### src/rtl/fifo_read_stream_adapter_pkg.sv
// ============================================================================
//  Module   : fifo_read_stream_adapter_pkg
//  Brief    : Shared widths, buffer geometry and helpers for the FIFO read
//             stream adapter and its 2-entry skid buffer.
//  Revision : 1.0 - initial release
// ============================================================================
`default_nettype none

package fifo_read_stream_adapter_pkg;

    localparam int c_DEFAULT_DATA_WIDTH  = 8;
    localparam int c_DEFAULT_COUNT_WIDTH = 16;
    localparam int c_BUF_DEPTH           = 2;
    localparam int c_OCC_WIDTH           = 2;

    typedef logic [c_OCC_WIDTH-1:0] occ_t;

    // True while the buffer can still take a word this cycle.
    function automatic logic buf_has_room(input occ_t occ);
        return occ < c_OCC_WIDTH'(c_BUF_DEPTH);
    endfunction

endpackage

`default_nettype wire

### src/rtl/fifo_read_stream_adapter_stream_buffer_2entry.sv
// ============================================================================
//  Module   : stream_buffer_2entry
//  Brief    : Two-entry in-order queue with head/tail pointers and an
//             occupancy register; storage itself is not reset.
//  Revision : 1.0 - initial release
// ============================================================================
`default_nettype none

module stream_buffer_2entry
    import fifo_read_stream_adapter_pkg::*;
#(
    parameter int DATA_WIDTH = c_DEFAULT_DATA_WIDTH
) (
    input  logic                  clk,
    input  logic                  rst,
    input  logic                  i_push,
    input  logic [DATA_WIDTH-1:0] i_push_data,
    input  logic                  i_pop,
    output logic [DATA_WIDTH-1:0] o_head_data,
    output occ_t                  o_count
);

    logic [DATA_WIDTH-1:0] r_mem [c_BUF_DEPTH];
    logic                  r_head;
    logic                  r_tail;
    occ_t                  r_count;

    logic w_push;
    logic w_pop;

    assign w_pop  = i_pop  & (r_count != '0);
    assign w_push = i_push & buf_has_room(r_count);

    always_ff @(posedge clk) begin
        if (rst) begin
            r_head  <= 1'b0;
            r_tail  <= 1'b0;
            r_count <= '0;
        end else begin
            if (w_push) r_tail <= ~r_tail;
            if (w_pop)  r_head <= ~r_head;
            // Simultaneous push and pop leaves occupancy untouched.
            case ({w_push, w_pop})
                2'b10:   r_count <= r_count + occ_t'(1);
                2'b01:   r_count <= r_count - occ_t'(1);
                default: r_count <= r_count;
            endcase
        end
    end

    always_ff @(posedge clk) begin
        if (w_push) r_mem[r_tail] <= i_push_data;
    end

    assign o_head_data = r_mem[r_head];
    assign o_count     = r_count;

endmodule

`default_nettype wire

### src/rtl/fifo_read_stream_adapter.sv
// ============================================================================
//  Module   : fifo_read_stream_adapter
//  Brief    : Turns an async-FIFO read port into a valid/ready stream through
//             a 2-entry buffer; counts accepted stream transfers.
//  Revision : 1.0 - initial release
// ============================================================================
`default_nettype none

module fifo_read_stream_adapter
    import fifo_read_stream_adapter_pkg::*;
#(
    parameter int DATA_WIDTH  = c_DEFAULT_DATA_WIDTH,
    parameter int COUNT_WIDTH = c_DEFAULT_COUNT_WIDTH
) (
    input  logic                   read_clk,
    input  logic                   read_reset,
    input  logic                   stream_enable,
    input  logic                   fifo_empty,
    input  logic [DATA_WIDTH-1:0]  read_data,
    output logic                   read_enable,
    output logic                   out_valid,
    input  logic                   out_ready,
    output logic [DATA_WIDTH-1:0]  out_data,
    output logic [c_OCC_WIDTH-1:0] out_count,
    output logic [COUNT_WIDTH-1:0] transfer_count
);

    occ_t                   w_occ;
    logic [DATA_WIDTH-1:0]  w_head_data;
    logic                   w_accept;
    logic [COUNT_WIDTH-1:0] r_transfer_count;

    // Fetch decision uses only registered occupancy, never out_ready, so the
    // FIFO pop strobe has no combinational path from the stream sink.
    assign read_enable = ~read_reset & stream_enable & ~fifo_empty & buf_has_room(w_occ);
    assign out_valid   = ~read_reset & (w_occ != '0);
    assign out_count   = read_reset ? '0 : w_occ;
    assign out_data    = w_head_data;
    assign w_accept    = out_valid & out_ready;

    stream_buffer_2entry #(
        .DATA_WIDTH (DATA_WIDTH)
    ) u_buffer (
        .clk         (read_clk),
        .rst         (read_reset),
        .i_push      (read_enable),
        .i_push_data (read_data),
        .i_pop       (w_accept),
        .o_head_data (w_head_data),
        .o_count     (w_occ)
    );

    always_ff @(posedge read_clk) begin
        if (read_reset) begin
            r_transfer_count <= '0;
        end else if (w_accept) begin
            r_transfer_count <= r_transfer_count + COUNT_WIDTH'(1);
        end
    end

    assign transfer_count = r_transfer_count;

endmodule

`default_nettype wire

### config.mk
export PLATFORM = ihp-sg13g2
export DESIGN_NAME = fifo_read_stream_adapter
export DESIGN_NICKNAME = d
export VERILOG_FILES = /design/src/rtl/fifo_read_stream_adapter_pkg.sv /design/src/rtl/fifo_read_stream_adapter_stream_buffer_2entry.sv /design/src/rtl/fifo_read_stream_adapter.sv
export SDC_FILE = /design/constraint.sdc
export NUM_CORES = 1
export LEC_CHECK = 0
export ABC_AREA = 1
export BUFFER_PORTS_ARGS = -buffer_cell sg13g2_buf_2
export CORE_ASPECT_RATIO = 0.6
export CORE_MARGIN = 24
export CORE_UTILIZATION = 49
export DETAILED_ROUTE_END_ITERATION = 10
export PLACE_DENSITY = 0.77
export SYNTH_ARGS = -nofsm -noshare
export SYNTH_HDL_FRONTEND = slang
export SYNTH_SLANG_ARGS = --single-unit
### constraint.sdc
create_clock -name read_clk -period 1.5 [get_ports read_clk]
set_clock_uncertainty 0.2 [all_clocks]
set_input_delay 0.3 -clock read_clk [delete_from_list [all_inputs] [get_ports read_clk]]
set_output_delay 0.3 -clock read_clk [all_outputs]
set_load 0.01 [all_outputs]
==> summary.md, run 1 <==
| Metric | Value |
|---|---|
| Status | complete, but fails checks |
| Failing checks | setup timing |
| Crit path DAT | 1.44 ns |
| Vias in the first global route | 1498 |
| XOR/XNOR Fraction of Synth Area | 0% |
| Worst Hold Path EP | u_buffer.r_mem[1][6]$_DFFE_PP_ |
| CP Class | reg2reg |
| Htree depth | 3 |
| Die area | 16700 µm² |
| Post-synthesis mux area share | 4.62% |
| Core box area | 5850 µm² |
| Antenna violations before repair | 0 |
| P&R area growth vs syn | 30.6% |
| DR WL/cell | 19.0 µm |
| Die Height | 110 µm |
| Combinational power share | 8.6% |
| Final Max Tran Viols | 0 |
| Critical Path RT | 1.39 ns |
| Distinct cells, synth | 23 |
| DR DRC count | 0 |
| Sink Count | 37 |
| Setup TNS | -0.143 ns |
| Register bit total from synthesis | 37 |
| Post-synth top area cell | dfrbpq_1 |
| Top_reg_cell synth | dfrbpq_1 |
| Post-route cell area | 4100 µm² |
| Final worst setup slack | -0.0463 ns |
| Final GP Congestion | 0.477 |
| Largest net degree at the start of global routing | 9 |
| Simple-Gate Fraction of Synth Area | 23.1% |
| Root buffer cell | buf_4 |
| Share of layout cells above drive strength 1 | 24.4% |
| First drt pass iteration count | 4 |
| Hold Crit Depth | 3 |
| Power density cells | 521 nW/µm² |
| Leak | 127 nW |
| Post-layout util | 70.1% |
| Overall power | 2.14 mW |
| Reg2reg end | transfer_count[12]$_SDFFE_PP0P_ |
| I/O Pins | 41 |
| Max VDD drop | 7.91 mV |
| P_sw | 348 µW |
| Post-synth top area share | 57.7% |
| Overflow after GRT | 0 |
| Via count | 1424 |
| CTS tree | built |
| GR Util Metal4 | 0% |
| Die X | 151 µm |
| Hold Vio Cnt, Final | 0 |
| Hold Path Origin | read_data[6] |
| Setup slack, reg-to-reg | -0.05 ns |
| TAP cells | 0 |
| Drt total wl | 5700 µm |
| Cell Area, Placed | 3870 µm² |
| Clk Latency, worst-skew pair | 0.22 ns |
| Worst Setup Start Kind | register |
| Iteration-0 DRC Markers | 65 |
| Dpl ws | -0.0949 ns |
| HP Class | in2reg |
| Critical-path maximum fanout | 3 |
| Rows | 15 |
| Worst reg2reg startpoint | transfer_count[2]$_SDFFE_PP0P_ |
| Final worst path period share | 103% |
| Minimum clock period | 1.55 ns |
| Post-Syn Area | 3140 µm² |
| Commonest cells in the synthesized netlist | dfrbpq_1, nor2_1, inv_1 |
| Endpoints failing setup | 4 |
| Register area share after synthesis | 57.7% |
| Compound-cell area share of the yosys netlist | 6.99% |
| Filler cells | 303 |
| RSZ-0062 raised after global routing | true |
| Slew of the pin with the lowest slew margin | 0.224 ns |
| Cells after Synth | 187 |
| Fin nets | 311 |
| Max Root-Sink Buffers | 2 |
| Vias/cell | 4.76 |
| Clk pwr share | 20.8% |
| GRT Metal2 Usage | 12.0% |
| Largest family of logic cells by synthesized area | simple AND/OR/NAND/NOR gates |
| Max-fanout violation count | 0 |
| Register share of total power | 70.6% |
| # diodes | 0 |
| I/O Buffers | 40 |
| Max-cap violations | 0 |
| First-pass GRT wire length | 9090 µm |
| GRT busiest layer | Metal2 |
| Metal3 Use GR | 8.13% |
| Worst r2r path cells | 11 |
| Worst Setup End Kind | register |
| Cts bufs inserted | 9 |
| Antenna Violating Nets Remaining | 0 |
| Achievable Freq | 647 MHz |
| Syn_area_per_cell | 16.8 µm² |
| Total GRT Usage | 4.93% |
| Cts hold-fix bufs | 0 |
| Syn. warnings | 1 |
| Initial core utilization | 53.7% |
| Top-count cell post-synth | dfrbpq_1 |
| Post-detail-place hpwl | 4650 µm |
| Switching share of power | 16.3% |
| Main area contributors after synthesis | dfrbpq_1, nor2_1, nor3_1 |
| Cell Int Power | 1.79 mW |
| Worst-path clk slew | 0.04 ns |
| Normalized max-slew margin | 91.1% |
-- critical path: stages (launching register included) --
cell and delay (ns):
dfrbpq_1 0.19, inv_2 0.04, nor3_2 0.12, nand4_1 0.14
buf_2 0.13, nor3_2 0.08, nand3_1 0.13, nor3_2 0.11
buf_1 0.10, buf_2 0.08, nor2_2 0.03, nor3_2 0.07
-- power groups by stage --
| stage | combinational, mW | sequential (mW) | clock [mW] |
|---|---|---|---|
| 2_1_floorplan | 0.122 | 1.51 | 0 |
| 3_3_place_gp | 0.180 | 1.52 | 0 |
| 3_5_place_dp | 0.185 | 1.52 | 0 |
| 4_1_cts | 0.186 | 1.51 | 0.460 |
| 5_1_grt | 0.210 | 1.52 | 0.503 |
| 6_report | 0.183 | 1.51 | 0.445 |
-- what timing repair did --
| item | CTS | global route |
|---|---|---|
| pin swaps | 0 | 3 |
| setup buffers | 1 | 6 |
| gates resized for setup | 5 | 5 |
| setup endpoints to repair | 5 | 7 |
-- final cells by class --
type	count	area [µm²]	share of cell area (%)
tie cells	37	269	6.54
clock buffers	9	131	3.18
flip-flops and latches	37	1810	44.2
repair buffers	70	590	14.4
multi-input cells	116	1130	27.6
clock inverters	3	16.3	0.398
inverters	27	152	3.71
-- cell families (layout without fill, tap and decap cells) --
group,Yosys count,after routing
buf+inv,33,109
mux,8,8
compound gates,24,24
other cells,1,37
simple gates,84,84
flops,37,37
-- state kept, by name, summed over array words and instances (netlist names), named ones only --
register / cells
transfer_count: 16
u_buffer.r_mem: 16
u_buffer.o_count: 2
u_buffer.r_head: 1
u_buffer.r_tail: 1
-- metal layers --
metal	routed length, µm	share of wire [%]
Metal2	3100	54
Metal3	2530	44
Metal4	62	1.1
Metal5	0	0
-- cells in the final DEF (no fill, tap or decap), drive strengths merged --
master	netlist	final
nor2b	3	3
nor3	21	21
dfrbpq	37	37
a21oi	11	11
nand2b	1	1
buf	6	79
inv	27	30
o21ai	12	12
nor2	34	34
nand2	17	17
mux2	8	8
a22oi	1	1
and2	1	1
nand4	2	2
tiehi	1	37
nand3	3	3
and3	2	2
-- worst max path at each step --
stage | endpoint | cells after the start | slack (ns) | start
6_report | transfer_count[12]$_SDFFE_PP0P_ | 11 | -0.05 | transfer_count[2]$_SDFFE_PP0P_
5_1_grt | transfer_count[15]$_SDFFE_PP0P_ | 10 | -0.19 | transfer_count[2]$_SDFFE_PP0P_
4_1_cts | transfer_count[15]$_SDFFE_PP0P_ | 10 | -0.03 | transfer_count[1]$_SDFFE_PP0P_
3_5_place_dp | transfer_count[14]$_SDFFE_PP0P_ | 10 | -0.09 | transfer_count[1]$_SDFFE_PP0P_
3_3_place_gp | transfer_count[14]$_SDFFE_PP0P_ | 10 | 0.006 | transfer_count[2]$_SDFFE_PP0P_
2_1_floorplan | transfer_count[15]$_SDFFE_PP0P_ | 11 | -0.11 | read_reset
-- through the flow --
step / std cells / hold slack (ns)
after CTS: 295 / 0.0519
after floorplan: 223 / 0.0628
after detailed placement: 282 / 0.0736
after global placement: 282 / 0.0730
after global routing: 299 / 0.0443
final: 299 / 0.0655
Note: power is estimated with default switching activity, not from simulation.
==> run 2: changes to the inputs <==
GPL_TIMING_DRIVEN = 0   (was unset)
SKIP_LAST_GASP = 1   (was unset)
==> run 2 against run 1 <==
Against the previous run:
- combinational power is 5% higher
- first-iteration DRC count is 22% higher
- worst setup slack better by 0.027 ns
- worst hold slack worse by 0.012 ns
- cell count is 1.3% higher
- non-clock buffer count is 4 higher
- the flow still finishes with violations (setup timing)
- sequential share of layout area is 1.2 points lower
- register-to-register slack better by 0.04 ns
- via count is 4.5% higher
- clock power is 2% higher
- total power is 0.83% higher
==> summary.md, run 2 (synthesized netlist as in run 1, its figures left out) <==
| Metric | Value |
|---|---|
| Final worst setup slack | -0.0191 ns |
| Antenna Violating Nets Remaining | 0 |
| Initial core utilization | 53.7% |
| Max Root-Sink Buffers | 2 |
| Critical-path maximum fanout | 8 |
| I/O Buffers | 39 |
| Final worst path period share | 101% |
| DR WL Metal4 | 99 µm |
| Leak | 124 nW |
| P&R area growth vs syn | 34.8% |
| Most frequent cells in the layout | buf_2, tiehi, dfrbpq_1, inv_1 |
| Final GP Congestion | 0.476 |
| Iteration-0 DRC Markers | 79 |
| Clk Latency, worst-skew pair | 0.23 ns |
| HP Class | in2reg |
| Root buffer cell | buf_4 |
| Achievable Freq | 658 MHz |
| Die area | 16700 µm² |
| Critical Path RT | 1.40 ns |
| Power density cells | 509 nW/µm² |
| # diodes | 0 |
| RSZ-0062 raised after global routing | true |
| Setup TNS | -0.0472 ns |
| Die X | 151 µm |
| Status | complete, but fails checks |
| TAP cells | 0 |
| CTS tree | built |
| Normalized max-slew margin | 91.0% |
| Max-fanout violation count | 0 |
| Core box area | 5850 µm² |
| Placed Instances | 266 |
| First-pass GRT wire length | 9810 µm |
| Vias in the first global route | 1605 |
| Htree depth | 3 |
| Via count | 1488 |
| Fin nets | 315 |
| Worst Setup Start Kind | input port |
| Total GRT Usage | 5.32% |
| Antenna violations before repair | 0 |
| Post-detail-place hpwl | 4500 µm |
| Largest net degree at the start of global routing | 9 |
| Max VDD drop | 2.42 mV |
| Die Height | 110 µm |
| Crit path DAT | 1.42 ns |
| Final Max Tran Viols | 0 |
| Wl on Metal2 | 3570 µm |
| Cts bufs inserted | 9 |
| DR WL/cell | 21.3 µm |
| CP Class | in2reg |
| Overflow after GRT | 0 |
| Endpoints failing setup | 3 |
| Worst Setup End Kind | register |
| Max-cap violations | 0 |
| Share of layout cells above drive strength 1 | 29.4% |
| DR DRC count | 0 |
| I/O Pins | 41 |
| First drt pass iteration count | 4 |
| Minimum clock period | 1.52 ns |
| Post-layout util | 72.4% |
| Worst-path clk slew | 0.04 ns |
| Most common cell after layout, fill and taps aside | buf_2 |
| Failing checks | setup timing |
| Drt total wl | 6450 µm |
| Hold Vio Cnt, Final | 0 |
| Rows | 15 |
| Metal3 Wirelength | 2760 µm |
| Slew of the pin with the lowest slew margin | 0.227 ns |
| Fin cells | 303 |
| Sink Count | 37 |
| Vias/cell | 4.91 |
run 2: layout make-up:
class,instances,area (µm²)
plain buffers,4,68.9
clock buffers,9,131
clock inverters,3,16.3
fillers,274,1610
inverters,27,152
multi-input cells,116,1180
flip-flops and latches,37,1820
tie cells,37,269
repair buffers,70,604
run 2: what timing repair did:
item | 4_1_cts | 5_1_grt
endpoints found under the hold margin | 1 | 0
setup buffers | 16 | 14
pin swaps | 7 | 13
endpoints found under the setup margin | 21 | 28
resized for setup | 7 | 20
hold buffers | 1 | 0
run 2: critical path, stage by stage:
cell and delay [ns]:
buf_16 0.06, buf_2 0.12, nor2_2 0.09, nor2_1 0.06
inv_2 0.04, nand2_2 0.13, nor3_2 0.14, nand3_1 0.12
buf_1 0.10, buf_2 0.08, nor2_2 0.07, nor2_1 0.05
nor3_2 0.07
run 2: report_power, final:
group | switching (mW) | internal [mW]
Sequential | 0.0357 | 1.47
Combinational | 0.0961 | 0.0954
Clock | 0.228 | 0.226
Total | 0.360 | 1.79
run 2: final timing paths:
check	start	to	slack [ns]	cells after the start
worst min register to register	u_buffer.r_head$_SDFFE_PP0P_	register	0.09	1
worst min-delay path	read_data[6]	u_buffer.r_mem[1][6]$_DFFE_PP_	0.05	3
worst max register to register	transfer_count[1]$_SDFFE_PP0P_	transfer_count[14]$_SDFFE_PP0P_	-0.01	10
worst max-delay path	read_reset	transfer_count[11]$_SDFFE_PP0P_	-0.02	13
run 2: layer usage:
| layer | up-vias | share of wire [%] | GRT usage (%) |
|---|---|---|---|
| Metal2 | 638 | 55 | 12.9 |
| Metal3 | 22 | 43 | 8.84 |
| Metal5 | - | 0.34 | 0 |
| Metal1 | 826 | - | - |
| Metal4 | 2 | 1.5 | 0 |
run 2: through the flow:
step                setup slack (ns)  instance area [µm²]  power, mW  hold WS [ns]
floorplan                     -0.112                 3410       1.63        0.0628
detailed placement            -0.522                 3790       1.71        0.0755
global route                  -0.165                 4240       2.25        0.0410
CTS                          -0.0297                 4100       2.17        0.0416
finish                       -0.0191                 4240       2.15        0.0533
global placement              -0.193                 3760       1.70        0.0722
